### config.mk
export PLATFORM = asap7
export DESIGN_NAME = board_tile_store
export DESIGN_NICKNAME = d
export VERILOG_FILES = /design/src/rtl/puzzle_pkg.sv /design/src/rtl/tile_adjacency_check.sv /design/src/rtl/board_tile_store.sv
export SDC_FILE = /design/constraint.sdc
export NUM_CORES = 1
export LEC_CHECK = 0
export BUFFER_PORTS_ARGS = -buffer_cell BUFx2_ASAP7_75t_R
export CAP_MARGIN = 25
export CORE_ASPECT_RATIO = 1.4
export CORE_MARGIN = 2
export CORE_UTILIZATION = 30
export CORNER = BC
export DETAILED_ROUTE_END_ITERATION = 8
export SYNTH_ARGS = -nofsm -noshare
export SYNTH_HDL_FRONTEND = slang
export SYNTH_SLANG_ARGS = --single-unit
### constraint.sdc
# times in ps, capacitances in fF
create_clock -name clk -period 335 [get_ports clk]
set_clock_uncertainty 10 [all_clocks]
set_input_delay 50.25 -clock clk [delete_from_list [all_inputs] [get_ports clk]]
set_output_delay 50.25 -clock clk [all_outputs]
set_load 3 [all_outputs]
### src/rtl/puzzle_pkg.sv
// Shared constants, FSM state type and solved-board pattern for the 4x4 sliding puzzle.
package puzzle_pkg;

  localparam int POS_W     = 5;
  localparam int TILE_W    = 4;
  localparam int BOARD_DIM = 4;
  localparam int N_CELLS   = 16;

  typedef enum logic [2:0] {
    S_IDLE,
    S_VALIDATE,
    S_APPLY,
    S_SCAN,
    S_ERR
  } state_t;

  // Tile that belongs at position p (1..16) in the solved arrangement; last cell is empty.
  function automatic logic [TILE_W-1:0] expected(input logic [POS_W-1:0] p);
    return (p == POS_W'(N_CELLS)) ? '0 : p[TILE_W-1:0];
  endfunction

endpackage

### src/rtl/tile_adjacency_check.sv
// Combinational legality check for a move: range, inequality and row-aware adjacency.
module tile_adjacency_check
  import puzzle_pkg::*;
(
  input  logic [POS_W-1:0] from,
  input  logic [POS_W-1:0] to,
  output logic             legal
);

  logic             in_range;
  logic [POS_W-1:0] from_m1;
  logic [POS_W-1:0] to_m1;
  logic [POS_W-1:0] diff;
  logic             same_row;

  assign in_range = (from >= POS_W'(1)) && (from <= POS_W'(N_CELLS)) &&
                    (to   >= POS_W'(1)) && (to   <= POS_W'(N_CELLS));
  assign from_m1  = from - POS_W'(1);
  assign to_m1    = to - POS_W'(1);
  assign diff     = (from > to) ? (from - to) : (to - from);
  // Row index is bits [3:2] of the zero-based position; only meaningful when in range.
  assign same_row = (from_m1[3:2] == to_m1[3:2]);
  assign legal    = in_range &&
                    ((diff == POS_W'(BOARD_DIM)) || ((diff == POS_W'(1)) && same_row));

endmodule

### src/rtl/board_tile_store.sv
// Sliding-puzzle tile array: validates and applies moves, rescans for solved, serves a read port.
module board_tile_store #(
  parameter int N_CELLS = 16,
  parameter int CNT_W   = 10
) (
  input  logic                         clk,
  input  logic                         resetn,
  input  logic                         move_valid,
  input  logic [puzzle_pkg::POS_W-1:0] move_from,
  input  logic [puzzle_pkg::POS_W-1:0] move_to,
  output logic                         move_ready,
  output logic                         move_done,
  output logic                         move_err,
  input  logic [3:0]                   rd_addr,
  output logic [3:0]                   rd_tile,
  output logic                         solved,
  output logic [CNT_W-1:0]             move_count
);
  import puzzle_pkg::*;

  state_t            state, state_nx;
  logic [TILE_W-1:0] tiles [N_CELLS];
  logic [POS_W-1:0]  from_q, to_q;
  logic [3:0]        from_idx, to_idx;
  logic [3:0]        scan_idx;
  logic              mismatch_q;
  logic              solved_q;
  logic              done_q;
  logic [CNT_W-1:0]  count_q;
  logic [TILE_W-1:0] rd_q;
  logic              adj_legal;
  logic              scan_last;
  logic              scan_bad;

  function automatic logic [CNT_W-1:0] sat_inc(input logic [CNT_W-1:0] v);
    return (v == '1) ? v : v + CNT_W'(1);
  endfunction

  tile_adjacency_check u_adj (
    .from  (from_q),
    .to    (to_q),
    .legal (adj_legal)
  );

  // Array is stored zero-based; positions arrive one-based.
  assign from_idx  = 4'(from_q - POS_W'(1));
  assign to_idx    = 4'(to_q - POS_W'(1));
  assign scan_last = (scan_idx == 4'(N_CELLS - 1));
  assign scan_bad  = (tiles[scan_idx] != expected({1'b0, scan_idx} + POS_W'(1)));

  always_comb begin
    state_nx   = state;
    move_ready = 1'b0;
    case (state)
      S_IDLE: begin
        move_ready = 1'b1;
        if (move_valid) state_nx = S_VALIDATE;
      end
      S_VALIDATE: state_nx = (adj_legal && (tiles[to_idx] == '0)) ? S_APPLY : S_ERR;
      S_APPLY:    state_nx = S_SCAN;
      S_SCAN:     if (scan_last) state_nx = S_IDLE;
      S_ERR:      state_nx = S_IDLE;
      default:    state_nx = S_IDLE;
    endcase
  end

  always_ff @(posedge clk) begin
    if (!resetn) begin
      state      <= S_IDLE;
      from_q     <= '0;
      to_q       <= '0;
      scan_idx   <= '0;
      mismatch_q <= 1'b0;
      solved_q   <= 1'b1;
      done_q     <= 1'b0;
      count_q    <= '0;
      rd_q       <= '0;
      for (int i = 0; i < N_CELLS; i++) tiles[i] <= expected(POS_W'(i + 1));
    end else begin
      state  <= state_nx;
      done_q <= (state == S_SCAN) && scan_last;
      rd_q   <= tiles[rd_addr];
      if ((state == S_IDLE) && move_valid) begin
        from_q <= move_from;
        to_q   <= move_to;
      end
      if (state == S_APPLY) begin
        tiles[to_idx]   <= tiles[from_idx];
        tiles[from_idx] <= '0;
        count_q         <= sat_inc(count_q);
        scan_idx        <= '0;
        mismatch_q      <= 1'b0;
      end
      // Solved is committed only once the whole board has been scanned.
      if (state == S_SCAN) begin
        mismatch_q <= mismatch_q | scan_bad;
        scan_idx   <= scan_idx + 4'd1;
        if (scan_last) solved_q <= !(mismatch_q | scan_bad);
      end
    end
  end

  assign move_done  = done_q;
  assign move_err   = (state == S_ERR);
  assign rd_tile    = rd_q;
  assign solved     = solved_q;
  assign move_count = count_q;

endmodule

### asap7_excerpts/config.mk
# Excerpt of asap7/config.mk
# A value set with ?= is a default, which the design's own settings replace.
export DONT_USE_CELLS          = *x1p*_ASAP7* *xp*_ASAP7*
export DONT_USE_CELLS          += SDF* ICG*
export IO_PLACER_H             ?= M4
export IO_PLACER_V             ?= M5
export MIN_ROUTING_LAYER       ?= M2
export MIN_CLK_ROUTING_LAYER   ?= M4
export MAX_ROUTING_LAYER       ?= M7
### asap7_excerpts/tech.lef
# Excerpt of asap7/lef/asap7_tech_1x_201209.lef
LAYER M1
  TYPE ROUTING ;
  DIRECTION VERTICAL ;
  PITCH 0.036 ;
  WIDTH 0.018 ;
END M1
LAYER M2
  TYPE ROUTING ;
  DIRECTION HORIZONTAL ;
  WIDTH 0.018 ;
  PITCH 0.045 0.036 ;
END M2
LAYER M3
  TYPE ROUTING ;
  DIRECTION VERTICAL ;
  PITCH 0.036 ;
  WIDTH 0.018 ;
END M3
LAYER M4
  TYPE ROUTING ;
  DIRECTION HORIZONTAL ;
  PITCH 0.048 ;
  WIDTH 0.024 ;
END M4
LAYER M5
  TYPE ROUTING ;
  DIRECTION VERTICAL ;
  PITCH 0.048 ;
  WIDTH 0.024 ;
END M5
LAYER M6
  TYPE ROUTING ;
  DIRECTION HORIZONTAL ;
  PITCH 0.064 ;
  WIDTH 0.032 ;
END M6
LAYER M7
  TYPE ROUTING ;
  DIRECTION VERTICAL ;
  PITCH 0.064 ;
  WIDTH 0.032 ;
  TYPE ROUTING ;
  DIRECTION VERTICAL ;
END M7
# Excerpt of asap7/lef/asap7sc7p5t_28_R_1x_220121a.lef
SITE asap7sc7p5t
  CLASS CORE ;
  SIZE 0.054 BY 0.270 ;
END asap7sc7p5t
### asap7_excerpts/setRC.tcl
# Excerpt of asap7/setRC.tcl
# kohm/um and fF/um, for estimates until the routed wires are extracted.
set_layer_rc -layer M2 -resistance 4.62311E-02 -capacitance 1.84542E-01
set_layer_rc -layer M3 -resistance 3.63251E-02 -capacitance 1.53955E-01
set_layer_rc -layer M4 -resistance 2.03083E-02 -capacitance 1.89434E-01
set_layer_rc -layer M5 -resistance 1.93005E-02 -capacitance 1.71593E-01
set_layer_rc -layer M6 -resistance 1.18619E-02 -capacitance 1.76146E-01
set_layer_rc -layer M7 -resistance 1.25311E-02 -capacitance 1.47030E-01
set_wire_rc -signal -resistance 3.23151E-02 -capacitance 1.73323E-01
set_wire_rc -clock -resistance 5.13971E-02 -capacitance 1.44549E-01
### asap7_excerpts/cells.lib
/* Excerpt of the cell library that the flow read, with its values unchanged. It holds, for a
   selection of cell families, the type with the most total area after synthesis (run 1). Some cells
   of the worst setup path after synthesis (run 1) are included. Delay tables are given for some
   arcs of that path, cut to the rows and columns near its slews and loads. Of an arc's conditions,
   only those that set its delay on the path are kept. Units and nominal conditions, the same in
   each file, are given once. Other cells, attributes and tables are omitted. */
/* asap7/lib/NLDM/asap7sc7p5t_AO_RVT_FF_nldm_211120.lib.gz */
library (asap7sc7p5t_AO_RVT_FF_nldm_211120) {
  delay_model : table_lookup;
  capacitive_load_unit (1,ff);
  leakage_power_unit : "1pW";
  time_unit : "1ps";
  voltage_unit : "1V";
  input_threshold_pct_fall : 50;
  input_threshold_pct_rise : 50;
  nom_temperature : 0;
  nom_voltage : 0.77;
  output_threshold_pct_fall : 50;
  output_threshold_pct_rise : 50;
  slew_lower_threshold_pct_fall : 10;
  slew_lower_threshold_pct_rise : 10;
  slew_upper_threshold_pct_fall : 90;
  slew_upper_threshold_pct_rise : 90;
  operating_conditions (PVT_0P77V_0C) {
    process : 1;
    temperature : 0;
    voltage : 0.77;
  }
  lu_table_template (delay_template_7x7_x1) {
    variable_1 : input_net_transition;
    variable_2 : total_output_net_capacitance;
  }
  cell (AOI211x1_ASAP7_75t_R) {
    area : 0.17496;
    pin (Y) {
      direction : output;
      function : "(!A1 * !B * !C) + (!A2 * !B * !C)";
      max_capacitance : 46.08;
      timing () {
        related_pin : "B";
        timing_sense : negative_unate;
        timing_type : combinational;
        when : "(!A1 * A2 * !C)";
        cell_rise (delay_template_7x7_x1) {
          index_1 ("10, 20");
          index_2 ("0.72, 1.44");
          values ( \
            "10.4852, 13.2972", \
            "12.3582, 15.5187" \
          );
        }
      }
    }
    pin (A1) {
      direction : input;
      capacitance : 0.91577;
      rise_capacitance : 0.9071;
      fall_capacitance : 0.91577;
    }
    pin (A2) {
      direction : input;
      capacitance : 0.997;
      rise_capacitance : 0.981187;
      fall_capacitance : 0.997;
    }
    pin (B) {
      direction : input;
      capacitance : 0.975073;
      rise_capacitance : 0.958762;
      fall_capacitance : 0.975073;
    }
    pin (C) {
      direction : input;
      capacitance : 1.05968;
      rise_capacitance : 1.05968;
      fall_capacitance : 1.05803;
    }
  }
}
/* asap7/lib/NLDM/asap7sc7p5t_INVBUF_RVT_FF_nldm_220122.lib.gz */
library (asap7sc7p5t_INVBUF_RVT_FF_nldm_211120) {
  lu_table_template (delay_template_7x7_x1) {
    variable_1 : input_net_transition;
    variable_2 : total_output_net_capacitance;
  }
  cell (BUFx2_ASAP7_75t_R) {
    area : 0.0729;
    pin (Y) {
      direction : output;
      function : "A";
      max_capacitance : 92.16;
      timing () {
        related_pin : "A";
        timing_sense : positive_unate;
        timing_type : combinational;
        cell_fall (delay_template_7x7_x1) {
          index_1 ("20, 40, 80");
          index_2 ("5.76, 11.52, 23.04");
          values ( \
            "24.1683, 31.066, 44.5322", \
            "29.1814, 36.1697, 49.6531", \
            "36.0939, 43.2757, 56.7233" \
          );
        }
      }
    }
    pin (A) {
      direction : input;
      capacitance : 0.577042;
      rise_capacitance : 0.577042;
      fall_capacitance : 0.576706;
    }
  }
}
/* asap7/lib/NLDM/asap7sc7p5t_OA_RVT_FF_nldm_211120.lib.gz */
library (asap7sc7p5t_OA_RVT_FF_nldm_211120) {
  lu_table_template (delay_template_7x7_x1) {
    variable_1 : input_net_transition;
    variable_2 : total_output_net_capacitance;
  }
  cell (OA211x2_ASAP7_75t_R) {
    area : 0.11664;
    leakage_power () {
      value : 109.87;
    }
    pin (Y) {
      direction : output;
      function : "(A1 * B * C) + (A2 * B * C)";
      max_capacitance : 92.16;
      timing () {
        related_pin : "C";
        timing_sense : positive_unate;
        timing_type : combinational;
        when : "(A1 * A2 * B)";
        cell_fall (delay_template_7x7_x1) {
          index_1 ("10, 20, 40");
          index_2 ("1.44, 2.88");
          values ( \
            "28.6706, 31.5883", \
            "31.9513, 34.8739", \
            "39.046, 41.9706" \
          );
        }
      }
    }
    pin (A1) {
      direction : input;
      capacitance : 0.541166;
      rise_capacitance : 0.536639;
      fall_capacitance : 0.541166;
    }
    pin (A2) {
      direction : input;
      capacitance : 0.570419;
      rise_capacitance : 0.570067;
      fall_capacitance : 0.570419;
    }
    pin (B) {
      direction : input;
      capacitance : 0.437017;
      rise_capacitance : 0.437017;
      fall_capacitance : 0.430291;
    }
    pin (C) {
      direction : input;
      capacitance : 0.447261;
      rise_capacitance : 0.447261;
      fall_capacitance : 0.439142;
    }
  }
}
/* asap7/lib/NLDM/asap7sc7p5t_SIMPLE_RVT_FF_nldm_211120.lib.gz */
library (asap7sc7p5t_SIMPLE_RVT_FF_nldm_250407) {
  lu_table_template (delay_template_7x7) {
    variable_1 : input_net_transition;
    variable_2 : total_output_net_capacitance;
  }
  cell (AND3x1_ASAP7_75t_R) {
    area : 0.08748;
    pin (Y) {
      direction : output;
      function : "(A * B * C)";
      max_capacitance : 46.08;
      timing () {
        related_pin : "A";
        timing_sense : positive_unate;
        timing_type : combinational;
        cell_rise (delay_template_7x7) {
          index_1 ("10, 20, 40");
          index_2 ("0.72, 1.44");
          values ( \
            "17.3127, 19.9042", \
            "19.8466, 22.4517", \
            "23.2598, 25.891" \
          );
        }
      }
    }
    pin (A) {
      direction : input;
      capacitance : 0.653322;
      rise_capacitance : 0.652422;
      fall_capacitance : 0.653322;
    }
    pin (B) {
      direction : input;
      capacitance : 0.612447;
      rise_capacitance : 0.612447;
      fall_capacitance : 0.601276;
    }
    pin (C) {
      direction : input;
      capacitance : 0.645417;
      rise_capacitance : 0.645417;
      fall_capacitance : 0.633478;
    }
  }
  cell (FAx1_ASAP7_75t_R) {
    area : 0.20412;
    pin (CON) {
      direction : output;
      function : "(!A * !B) + (!A * !CI) + (!B * !CI)";
      max_capacitance : 46.08;
      timing () {
        related_pin : "CI";
        timing_sense : negative_unate;
        timing_type : combinational;
        when : "(!A * B)";
        cell_rise (delay_template_7x7) {
          index_1 ("5, 10, 20");
          index_2 ("1.44, 2.88");
          values ( \
            "17.357, 24.9282", \
            "18.8075, 26.4331", \
            "21.8717, 29.5052" \
          );
        }
      }
    }
    pin (SN) {
      direction : output;
      function : "(A * B * !CI) + (A * !B * CI) + (!A * B * CI) + (!A * !B * !CI)";
      max_capacitance : 46.08;
      timing () {
        related_pin : "CON";
        timing_sense : negative_unate;
        timing_type : combinational_fall;
        when : "(A * B * !CI)";
        cell_fall (delay_template_7x7) {
          index_1 ("20, 40, 80, 160");
          index_2 ("0.72, 1.44, 2.88");
          values ( \
            "10.9948, 13.9784, 18.8342", \
            "13.8285, 17.8343, 24.2401", \
            "17.2182, 22.5335, 31.1232", \
            "21.0474, 28.0809, 39.5553" \
          );
        }
      }
    }
    pin (A) {
      direction : input;
      capacitance : 2.04328;
      rise_capacitance : 2.04328;
      fall_capacitance : 2.0414;
    }
    pin (B) {
      direction : input;
      capacitance : 2.24198;
      rise_capacitance : 2.23871;
      fall_capacitance : 2.24198;
    }
    pin (CI) {
      direction : input;
      capacitance : 1.65129;
      rise_capacitance : 1.64904;
      fall_capacitance : 1.65129;
    }
  }
  cell (NAND2x1_ASAP7_75t_R) {
    area : 0.08748;
    cell_leakage_power : 73.0228;
    leakage_power () {
      value : 73.0228;
    }
    pin (Y) {
      direction : output;
      function : "(!A) + (!B)";
      max_capacitance : 46.08;
    }
    pin (A) {
      direction : input;
      capacitance : 1.07898;
      rise_capacitance : 1.07898;
      fall_capacitance : 1.04531;
    }
    pin (B) {
      direction : input;
      capacitance : 1.08055;
      rise_capacitance : 1.07894;
      fall_capacitance : 1.08055;
    }
  }
}
/* asap7/lib/NLDM/asap7sc7p5t_SEQ_RVT_FF_nldm_220123.lib */
library (asap7sc7p5t_SEQ_RVT_FF_nldm_220123) {
  lu_table_template (delay_template_7x7) {
    variable_1 : input_net_transition;
    variable_2 : total_output_net_capacitance;
  }
  cell (DFFHQNx1_ASAP7_75t_R) {
    area : 0.2916;
    leakage_power () {
      value : 150.698;
    }
    pin (QN) {
      direction : output;
      function : "IQN";
      max_capacitance : 46.08;
      timing () {
        related_pin : "CLK";
        timing_sense : non_unate;
        timing_type : rising_edge;
        cell_fall (delay_template_7x7) {
          index_1 ("5, 10");
          index_2 ("2.88, 5.76");
          values ( \
            "41.5655, 50.4255", \
            "43.095, 51.954" \
          );
        }
      }
    }
    pin (CLK) {
      direction : input;
      capacitance : 0.52201;
      rise_capacitance : 0.517449;
      fall_capacitance : 0.52201;
    }
    pin (D) {
      direction : input;
      capacitance : 0.62135;
      rise_capacitance : 0.62135;
      fall_capacitance : 0.619256;
    }
    ff (IQN,IQNN) {
      clocked_on : "CLK";
      next_state : "!D";
    }
  }
}
; Cells and area after synthesis (run 1), for the excerpt's cell types
[synth_cells_by_type]
columns = cell, n, area_um2
row1 = DFFHQNx1, 102, 29.743
row2 = OA211x2, 142, 16.563
row3 = NAND2x1, 120, 10.498
row4 = AND3x1, 100, 8.748
row5 = BUFx2, 48, 3.499
row6 = FAx1, 2, 0.408
row7 = AOI211x1, 1, 0.175
row8 = types not in the excerpt (34), 468, 40.197
row9 = total, 983, 109.831

; Slew, load and delay along the worst setup path after synthesis (run 1)
; Ideal clock, no wire load.
[synth_launch]
path_kind = register to register
launch_clk_at_ps = 0.0
[synth_arcs]
columns = cell, arc, edges, input_slew_ps, fanout, load_fF, cell_delay_ps
row1 = DFFHQNx1, CLK -> QN, rise -> fall, 0.0, 5, 4.20, 44.1
row2 = BUFx2, A -> Y, fall -> fall, 30.9, 10, 6.88, 28.3
row3 = BUFx2, A -> Y, fall -> fall, 20.5, 10, 6.18, 24.8
row4 = AND2x2, A -> Y, fall -> fall, 18.5, 1, 1.65, 19.6
row5 = FAx1, CI -> CON, fall -> rise, 7.9, 2, 1.64, 19.3
row6 = FAx1, CON -> SN, rise -> fall, 41.5, 1, 0.44, 12.4
row7 = OA211x2, C -> Y, fall -> fall, 21.0, 1, 0.98, 31.4
row8 = AOI211x1, B -> Y, fall -> rise, 10.1, 1, 0.65, 10.2
row9 = AND3x1, A -> Y, rise -> rise, 13.7, 1, 0.54, 17.6
row10 = OA211x2, A1 -> Y, rise -> rise, 8.3, 2, 1.55, 20.5
row11 = AO32x1, B2 -> Y, rise -> rise, 10.5, 1, 0.62, 17.3
[synth_capture]
t_arrival_ps = 245.4
required_time_ps = 309.6
setup_slack_ps = 64.2

==> flow_summary.yaml, run 1 <==
cts:
  cts_tree: "done"
  cts.clk_slew.worst_paths_ps: 16
  clockBufferDepth: 2
  clkLatencyLatePin_ps: 45
  cts-root-buf: "BUFx8"
  cts_resized: 0
  cts_hold_buf: 0
  cts_buffers: 9
  cts_sinks: 102
  cts_setup_buffers: 0
  cts.htree.levels: 3
placed_design:
  port_buffers: 34
  hpwl_microns: 2268
  place_congestion: 0.5881
  placed_cells: 1133
  place_area_sq_um: 112.8
sta:
  min_period_over_period_pct: 84.94
  setup_tns_ps: 0
  tightest_slew_ps: 153.5
  finalSetupViolCount: 0
  drv_slew: 0
  max_freq_mhz: 3515
  rsz0062_at_grt: "false"
  finalHoldViolations: 0
  fin_crit_ps: 284.5
  slew_headroom_pct: 52.03
power:
  combinationalPowerShare_pct: 29.2
  p_int_mw: 0.7439
  p_leak_nw: 80.06
  pwr_density_cell_nw_per_um2: 9649
  pwr-share-clk_pct: 27.6
  seqPwrFrac_pct: 43.2
  switchingPower_mw: 0.3650
  switching_share_pct: 32.91
  peakVddDrop_uv: 2732
critical_path:
  crit_top_cell: "AO21x1"
  crit_type: "reg -> reg"
  cpPeakStageDelay_ps: 58
  critical_path_buf_inv_count: 1
  cp_top_family: "compound AO/OA/AOI/OAI gates"
  crit_path_end_kind: "flip-flop"
  path_cells: "BUFx3 > NAND2x1 > OA211x2 > AO21x1 > AO21x1 > AO21x2 > AND3x1 > OA21x2"
  cp.required_ps: 361
  startpoint_type: "flip-flop"
  slowest_stage: "DFFHQNx2"
  critical_path.max_fanout: 36
  cp.arrival_ps: 311
route:
  firstDrtPassIters: 4
  ant_nets: 0
  via_per_inst: 7.863
  post_drt_wl_per_cell_microns: 2.670
  route.detailed.drc: 0
  vias: 9027
  routed_wl_microns: 3065
  drt_iter0_drc: 209
yosys:
  yosys.area.top_type: "DFFHQNx1"
  syn_area_sq_um: 109.8
  yosys_warnings: 1
  synth_area_per_cell_sq_um: 0.1117
  synth_cell_types: 41
  seq_area_frac_synth_pct: 27.08
  synth_top_area_share_pct: 27.08
  synth_area_leaders: "DFFHQNx1, OA211x2, NAND2x1, AND3x1, INVx1"
  synth_ff_type: "DFFHQNx1"
  synth-seq-cells: 102
  syn_nets: 1002
  syn_inst: 983
  synthArstFlopShare_pct: 0
grt:
  grt_pass1_wl_microns: 4503
  grt_pass1_vias: 7765
  grt_max_degree: 70
  grtUsageTotal_pct: 6.635
  gr-total-overflow: 0
die:
  num_io_pins: 35
  core_sq_um: 360.6
  placementRows: 83
  die_height_microns: 26.64
  die_width_microns: 20.17
  start_util_pct: 30.46
  dieArea_sq_um: 537.3
final_layout:
  diodes: 0
  drive_above_1_share_pct: 33.20
  multiInputGateArea_sq_um: 68.22
  fin_area_sq_um: 114.9
  n_fill_cell: 1737
  seq_area_sq_um: 29.76
  fin_cells: 1148
  area_growth_pct: 4.646
  fin_nets: 997
hold_path:
  worstHoldPathType: "in -> reg"
run_status:
  outcome: "complete, no violations"
run:
  maxCapViolations: 0
[final cells by class]
class | instances | area share (%)
inverters | 135 | 5.252
clock inverters | 3 | 0.2157
clock buffers | 12 | 1.598
well taps | 166 | 4.212
flip-flops and latches | 102 | 25.89
repair buffers | 50 | 3.476
multi-input cells | 680 | 59.36
[registers in the layout, summed over array words and instances (netlist names), named ones only]
name,count
solved,1
mismatch_q,1
from_q,5
rd_tile,4
tiles,64
scan_idx,4
to_q,5
state,3
move_done,1
move_count,10
[cell usage after synthesis (2+ instances only)]
cell        n
NOR2x1     14
XOR2x2      2
OA21x2     26
AND2x2     46
OA31x2      2
OAI21x1     8
AND3x1    100
AO221x1     2
AO32x1      2
OA211x2   142
NAND2x1   120
FAx1        2
DFFHQNx1  102
INVx1     128
XNOR2x1     6
XNOR2x2    15
OR5x1       8
AND3x2      4
AO21x1     59
BUFx2      48
AND2x4      2
AO21x2      4
AND5x1      2
BUFx3       5
BUFx4f      4
OR4x1      17
AND4x1     21
OR2x2       6
BUFx6f      8
AOI21x1     2
OR3x1      61
INVx2       6
[placed cells by master (no fill, tap or decap), types with 2 or more instances in the layout]
cell,n
OAI21x1,8
AND3x1,100
INVx1,128
AND4x1,21
INVx2,6
AND3x2,4
AO32x1,2
OR2x2,6
XNOR2x2,15
XOR2x2,2
BUFx8,9
BUFx3,14
NOR2x1,14
BUFx6f,2
AO21x1,59
XNOR2x1,6
OA211x2,142
AND5x1,2
DFFHQNx1,101
AOI21x1,2
NAND2x1,120
OR5x1,8
BUFx2,36
OR4x1,17
FAx1,2
INVx3,2
OA21x2,26
AND2x4,2
AND2x2,46
AO21x2,4
AO221x1,2
OR3x1,61
OA31x2,2
[power by group through the flow]
stage          clock, mW  combinational [mW]  sequential [mW]
2_1_floorplan          0               0.292            0.488
3_3_place_gp           0               0.320            0.495
3_5_place_dp           0               0.320            0.495
4_1_cts            0.308               0.321            0.480
5_1_grt            0.321               0.333            0.480
6_report           0.306               0.324            0.479
[worst paths after layout]
check	start	endpoint	slack (ps)	cells after the start
worst max-delay path	from_q[1]	tiles[4][3]	50	8
worst min-delay path	move_from[4]	from_q[4]	15	2
worst max register to register	from_q[1]	tiles[4][3]	50	8
worst min register to register	solved	solved	39	2
[cells by family after synthesis]
group | synth area share, %
and+or+nand+nor | 33.11
AOI/OAI and AO/OA | 25.08
buffers and inverters | 10.81
DFF | 27.08
xor gates and xnor gates | 3.438
adders and majority gates | 0.4912
[layer usage]
metal / wire, microns / track usage (%)
M2: 1116 / 14.04
M3: 1631 / 14.92
M4: 266 / 1.536
M5: 51 / 1.312
M6: 0 / 0
M7: 0 / 0
[per-stage QoR]
stage               hold slack, ps  util (%)  worst slack, ps  power, mW
floorplan                    36.86         -            64.21     0.7807
global route                 13.52     31.87            51.62      1.134
global placement             38.61     31.29            59.71     0.8156
finish                       14.79     31.87            50.47      1.109
detailed placement           38.58     31.29            59.07     0.8158
CTS                          13.66     31.87            61.86      1.109
Power figures use the tool's default switching activity.
==> run 2: changes to the inputs <==
==> constraint.sdc (replaced) <==
# times in ps, capacitances in fF
create_clock -name clk -period 260 [get_ports clk]
set_clock_uncertainty 10 [all_clocks]
set_input_delay 39 -clock clk [delete_from_list [all_inputs] [get_ports clk]]
set_output_delay 39 -clock clk [all_outputs]
set_load 3 [all_outputs]
==> run 2 against run 1 <==
  * Clock power up 54%
  * Cell count up 3.4%
  * Hold slack worse by 12 ps
  * Sequential cell count unchanged
  * Global-route usage up 0.13 points
  * Largest power group unchanged
  * Die area unchanged
  * Largest cell class unchanged
  * Highest routed layer unchanged
  * Register-to-register slack worse by 47 ps
  * Sequential share of layout area down 1.2 points
==> flow_summary.yaml, run 2 (synthesis results as in run 1) <==
final_layout:
  fin_cells: 1187
  area_growth_pct: 9.625
  largest_register_ffs: 64
  fin_nets: 1035
  mostFrequentLayoutCells: "OA211x2, INVx1, NAND2x1"
  n_fill_cell: 1754
  fin_util_pct: 33.39
  diodes: 0
  top_register: "tiles"
  drive_above_1_share_pct: 35.75
  mostFrequentLayoutCell: "OA211x2"
placed_design:
  placed_cells: 1165
  place_congestion: 0.6232
  place_ws_ps: 3.772
  port_buffers: 34
  hpwl_microns: 2361
critical_path:
  crit_type: "reg -> reg"
  crit_path_end_kind: "flip-flop"
  cp.arrival_ps: 283
  startpoint_type: "flip-flop"
  cp.required_ps: 286
  r2r_cells: 8
  critical_path.max_fanout: 37
hold_path:
  hold_depth: 2
  worstHoldPathType: "in -> reg"
sta:
  min_period_over_period_pct: 98.81
  max_freq_mhz: 3893
  fin_crit_ps: 256.9
  finalHoldViolations: 0
  tightest_slew_ps: 120.6
  rsz0062_at_grt: "false"
  setup_tns_ps: 0
  drv_slew: 0
  finalSetupViolCount: 0
  fin_ws_ps: 3.096
  slew_headroom_pct: 62.30
power:
  peakVddDrop_uv: 3887
  pwr_density_cell_nw_per_um2: 12980
  p_leak_nw: 85.91
run:
  maxCapViolations: 0
grt:
  grt_max_degree: 100
  gr-total-overflow: 0
  grt_pass1_wl_microns: 4540
  grtUsageTotal_pct: 6.767
  grt_pass1_vias: 7851
route:
  wl_m2_microns: 1101
  wl_m4_microns: 281
  routed_wl_microns: 3136
  drt_iter0_drc: 355
  route.detailed.drc: 0
  wl_m3_microns: 1669
  ant_nets: 0
  firstDrtPassIters: 4
  post_drt_wl_per_cell_microns: 2.642
  vias: 9186
  via_per_inst: 7.739
cts:
  cts.clk_slew.worst_paths_ps: 16
  cts-root-buf: "BUFx8"
  cts_buffers: 9
  cts_tree: "done"
  clkLatencyLatePin_ps: 47
  clockBufferDepth: 2
  cts_sinks: 102
  cts.htree.levels: 3
die:
  die_width_microns: 20.17
  die_height_microns: 26.64
  placementRows: 83
  core_sq_um: 360.6
  dieArea_sq_um: 537.3
  num_io_pins: 35
  start_util_pct: 30.46
run_status:
  outcome: "complete, no violations"
[run 2: cell count changes in the layout (fill, tap and decap cells not counted)]
cell          delta
AO21x1           +1
BUFx2            +2
BUFx24           +1
BUFx3           +17
BUFx4f           -1
BUFx6f          +17
CKINVDCx5p33     +2
CKINVDCx6p67     +1
DFFHQNx1         -1
DFFHQNx2         +1
INVx3            -1
INVx5            -1
INVx6            +1
[run 2: layout make-up]
cell class / instances / area, sq um / area share [%]
well taps: 166 / 4.841 / 4.020
inverters: 135 / 6.036 / 5.013
multi-input cells: 681 / 68.31 / 56.73
clock buffers: 11 / 2.085 / 1.732
repair buffers: 87 / 8.179 / 6.793
clock inverters: 5 / 1.181 / 0.9809
flip-flops and latches: 102 / 29.77 / 24.73
[run 2: final timing paths]
kind / startpoint / endpoint / slack [ps]
worst max register to register: from_q[1] / tiles[15][0] / 3
worst max-delay path: from_q[1] / tiles[15][0] / 3
worst min register to register: mismatch_q / solved / 40
worst min-delay path: move_to[1] / to_q[1] / 3
[run 2: power by group]
part	switching (mW)	internal, mW
registers	0.0102	0.600
clock network	0.242	0.230
logic	0.266	0.214
total	0.518	1.05
[run 2: metal layers]
metal | part of all wire [%] | global-route usage [%] | vias to the layer above
M7 | 0 | 0 | -
M6 | 0 | 0 | 0
M5 | 2.7 | 1.570 | 0
M4 | 9.0 | 1.802 | 50
M3 | 53 | 15.31 | 585
M2 | 35 | 13.80 | 5062
M1 | - | - | 3489
[run 2: through the flow]
step                hold slack [ps]  instance area, sq um  total power, mW
floorplan                     36.86                 109.9            1.007
global placement              39.80                 116.6            1.098
detailed placement            39.67                 116.6            1.098
CTS                           1.054                 119.9            1.554
global route                 0.2842                 120.4            1.597
finish                        2.754                 120.4            1.563
[run 2: worst max-delay path, cell delays in order (launching register included)]
cell and delay, ps:
DFFHQNx2 49, BUFx6f 23, NAND2x1 15, OA211x2 21, OA21x2 16, AO21x1 15, AO21x2 41, AND3x1 22
OA21x2 16
[run 2: timing repair]
action | CTS | global route
hold buffers | 0 | 3
hold endpoints to repair | 0 | 3
setup buffers | 0 | 2
setup endpoints to repair | 0 | 6
gates resized for setup | 0 | 1
==> run 3: changes to the inputs <==
--- a/config.mk
+++ b/config.mk
@@ -14,4 +14,6 @@
 export DETAILED_ROUTE_END_ITERATION = 8
 export SYNTH_ARGS = -nofsm -noshare
 export SYNTH_HDL_FRONTEND = slang
+export SYNTH_HIERARCHICAL = 1
+export SYNTH_MINIMUM_KEEP_SIZE = 0
 export SYNTH_SLANG_ARGS = --single-unit
==> run 3 against run 2 <==
  * The flow now finishes with violations (negative setup slack)
  * Synthesized cell count up 3.9%
  * Sequential share of layout area down 2.0 points
  * Clock power down 4.9%
  * Utilization up 1.9 points
  * Critical path depth up 5
  * Hold slack worse by 0.34 ps
  * Critical path type unchanged
==> flow_summary.yaml, run 3 <==
cts:
  cts_sinks: 102
  cts-root-buf: "BUFx8"
  clockBufferDepth: 2
  clkLatencyLatePin_ps: 46
  cts_buffers: 9
  cts.htree.levels: 3
  cts_tree: "done"
  cts.clk_slew.worst_paths_ps: 17
power:
  pwr_density_cell_nw_per_um2: 12760
  seqPwrFrac_pct: 36.4
  p_leak_nw: 96.42
  peakVddDrop_uv: 3866
  combinationalPowerShare_pct: 36.7
  switching_share_pct: 34.80
  pwr-share-clk_pct: 26.9
  p_int_mw: 1.091
  switchingPower_mw: 0.5824
  total_power_mw: 1.674
yosys:
  yosys.area.top_type: "DFFHQNx1"
  synth_area_leaders: "DFFHQNx1, OA211x2, NAND2x1, AND3x1, INVx1"
  synth_common_cells: "INVx1, OA211x2, NAND2x1"
  synth-seq-cells: 102
  synthArstFlopShare_pct: 0
  seq_area_frac_synth_pct: 26.25
  yosys_warnings: 33
  synth_area_per_cell_sq_um: 0.1110
  synth_cell_types: 43
  syn_area_sq_um: 113.3
  yosysMostFrequentCell: "INVx1"
  synth_ff_type: "DFFHQNx1"
  synth_top_area_share_pct: 26.25
  syn_inst: 1021
  syn_nets: 1040
placed_design:
  hpwl_microns: 2553
  place_congestion: 0.6074
  port_buffers: 34
critical_path:
  crit_type: "reg -> reg"
  critical_path_buf_inv_count: 3
  cp.arrival_ps: 294
  crit_path_end_kind: "flip-flop"
  slowest_stage: "DFFHQNx1"
  startpoint_type: "flip-flop"
  critical_path.max_fanout: 2
  cp_top_family: "simple AND/OR/NAND/NOR gates"
  path_cells: "INVx3 > BUFx3 > BUFx3 > OR3x1 > NOR2x1 > XNOR2x2 > NAND2x1 > AOI221x1 > OA21x2 > AND3x2 > AND2x2 > AND5x1 > OR2x2"
  cpPeakStageDelay_ps: 45
  crit_top_cell: "BUFx3"
  cp.required_ps: 288
route:
  post_drt_wl_per_cell_microns: 2.527
  route.detailed.drc: 0
  firstDrtPassIters: 4
  vias: 9675
  drt_iter0_drc: 353
  ant_nets: 0
  via_per_inst: 7.494
  routed_wl_microns: 3262
sta:
  drv_slew: 0
  max_freq_mhz: 3759
  fin_crit_ps: 266.0
  finalHoldViolations: 0
  tightest_slew_ps: 183.3
  finalSetupViolCount: 5
  slew_headroom_pct: 42.73
  fin_ws_ps: -6.021
  min_period_over_period_pct: 102.3
  holdWs_ps: 2.413
  rsz0062_at_grt: "true"
final_layout:
  area_growth_pct: 15.71
  mostFrequentLayoutCells: "OA211x2, INVx1, NAND2x1"
  largest_register_ffs: 64
  n_fill_cell: 1808
  seq_area_sq_um: 29.79
  diodes: 0
  fin_nets: 1137
  fin_util_pct: 35.33
  mostFrequentLayoutCell: "OA211x2"
  multiInputGateArea_sq_um: 71.78
  drive_above_1_share_pct: 39.45
  top_register: "tiles"
die:
  core_sq_um: 371.1
  num_io_pins: 35
  die_height_microns: 27.00
  die_width_microns: 20.43
  dieArea_sq_um: 551.4
  start_util_pct: 30.54
  placementRows: 84
grt:
  grt_max_degree: 100
  grt_pass1_wl_microns: 4799
  gr-total-overflow: 0
  grt_pass1_vias: 8339
  grtUsageTotal_pct: 6.958
hold_path:
  worstHoldPathType: "in -> reg"
run_status:
  outcome: "complete, but fails checks"
  violations: "negative setup slack"
run:
  maxCapViolations: 0
run 3: cell types whose count changed in the layout (fill, tap and decap cells not counted), moves of 5 or more:
cell     delta
OR2x2       +7
NAND2x1     +8
AND4x1      -6
AO21x1      -5
OR3x1      -15
AND3x1     +10
BUFx3      +57
XNOR2x1     -6
BUFx6f      +6
OA211x2     -5
AOI21x1     +7
NOR2x1     +12
run 3: path summary, 6_finish.rpt:
| kind | from | endpoint | slack, ps | depth (start not counted) |
|---|---|---|---|---|
| hold reg to reg | solved | solved | 39 | 2 |
| hold / removal | move_from[3] | from_q[3] | 2 | 2 |
| setup / recovery | to_q[0] | state[1] | -6 | 13 |
| setup reg to reg | to_q[0] | state[1] | -6 | 13 |
run 3: cells by family (layout without fill, tap and decap cells):
kind of cell	after synthesis	count (layout)	share of synthesized area [%]
compound gates	263	263	25.95
xor+xnor	19	19	2.689
fa+ha+maj	6	6	0.8235
buf+inv	210	312	10.72
flops	102	102	26.25
simple gates	421	421	33.57
run 3: stage by stage:
| stage | cell area, sq um | std cells | setup TNS, ps | setup slack (ps) |
|---|---|---|---|---|
| finish | 131.1 | 1291 | -11.60 | -6.021 |
| global route | 131.1 | 1291 | -60.58 | -12.84 |
| CTS | 130.0 | 1284 | -4.620 | -4.620 |
| detailed placement | 125.8 | 1262 | -450.6 | -19.89 |
| global placement | 125.8 | 1262 | -421.0 | -20.20 |
| floorplan | 113.9 | 1021 | -47.50 | -33.82 |
run 3: cell type report:
| class | count | share of cell area [%] |
|---|---|---|
| Inverter | 143 | 5.026 |
| Tap cell | 168 | 3.736 |
| Timing Repair Buffer | 153 | 11.31 |
| Sequential cell | 102 | 22.72 |
| Clock buffer | 9 | 1.201 |
| Multi-Input combinational cell | 709 | 54.74 |
| Clock inverter | 7 | 1.268 |
run 3: timing repair:
| item | CTS | global route |
|---|---|---|
| setup buffers | 5 | 3 |
| hold buffers | 0 | 3 |
| hold endpoints to repair | 0 | 3 |
| resized for setup | 10 | 17 |
| pin swaps | 11 | 35 |
| cloned | 1 | 2 |
| endpoints found under the setup margin | 46 | 38 |
run 3: routing by layer:
| layer | wire (microns) | share of wire, % | global-route usage (%) | vias to the layer above |
|---|---|---|---|---|
| M4 | 224 | 6.9 | 1.050 | 50 |
| M6 | 0 | 0 | 0 | 0 |
| M3 | 1778 | 55 | 15.69 | 525 |
| M5 | 109 | 3.3 | 2.191 | 0 |
| M1 | - | - | - | 3756 |
| M2 | 1149 | 35 | 14.36 | 5344 |
| M7 | 0 | 0 | 0 | - |
run 3: power groups by stage:
stage,clock (mW),sequential [mW],combinational (mW)
final,0.449,0.609,0.615
after global routing,0.472,0.609,0.634
after CTS,0.452,0.610,0.600
after detailed placement,0,0.631,0.575
after global placement,0,0.631,0.574
after floorplan,0,0.631,0.416
run 3: worst register-to-register path, stage delays in order, from the launching register on:
cell and delay, ps:
DFFHQNx1 45, INVx3 9, BUFx3 14, BUFx3 13, OR3x1 26, NOR2x1 10
XNOR2x2 22, NAND2x1 7, AOI221x1 10, OA21x2 17, AND3x2 22, AND2x2 15
AND5x1 25, OR2x2 15
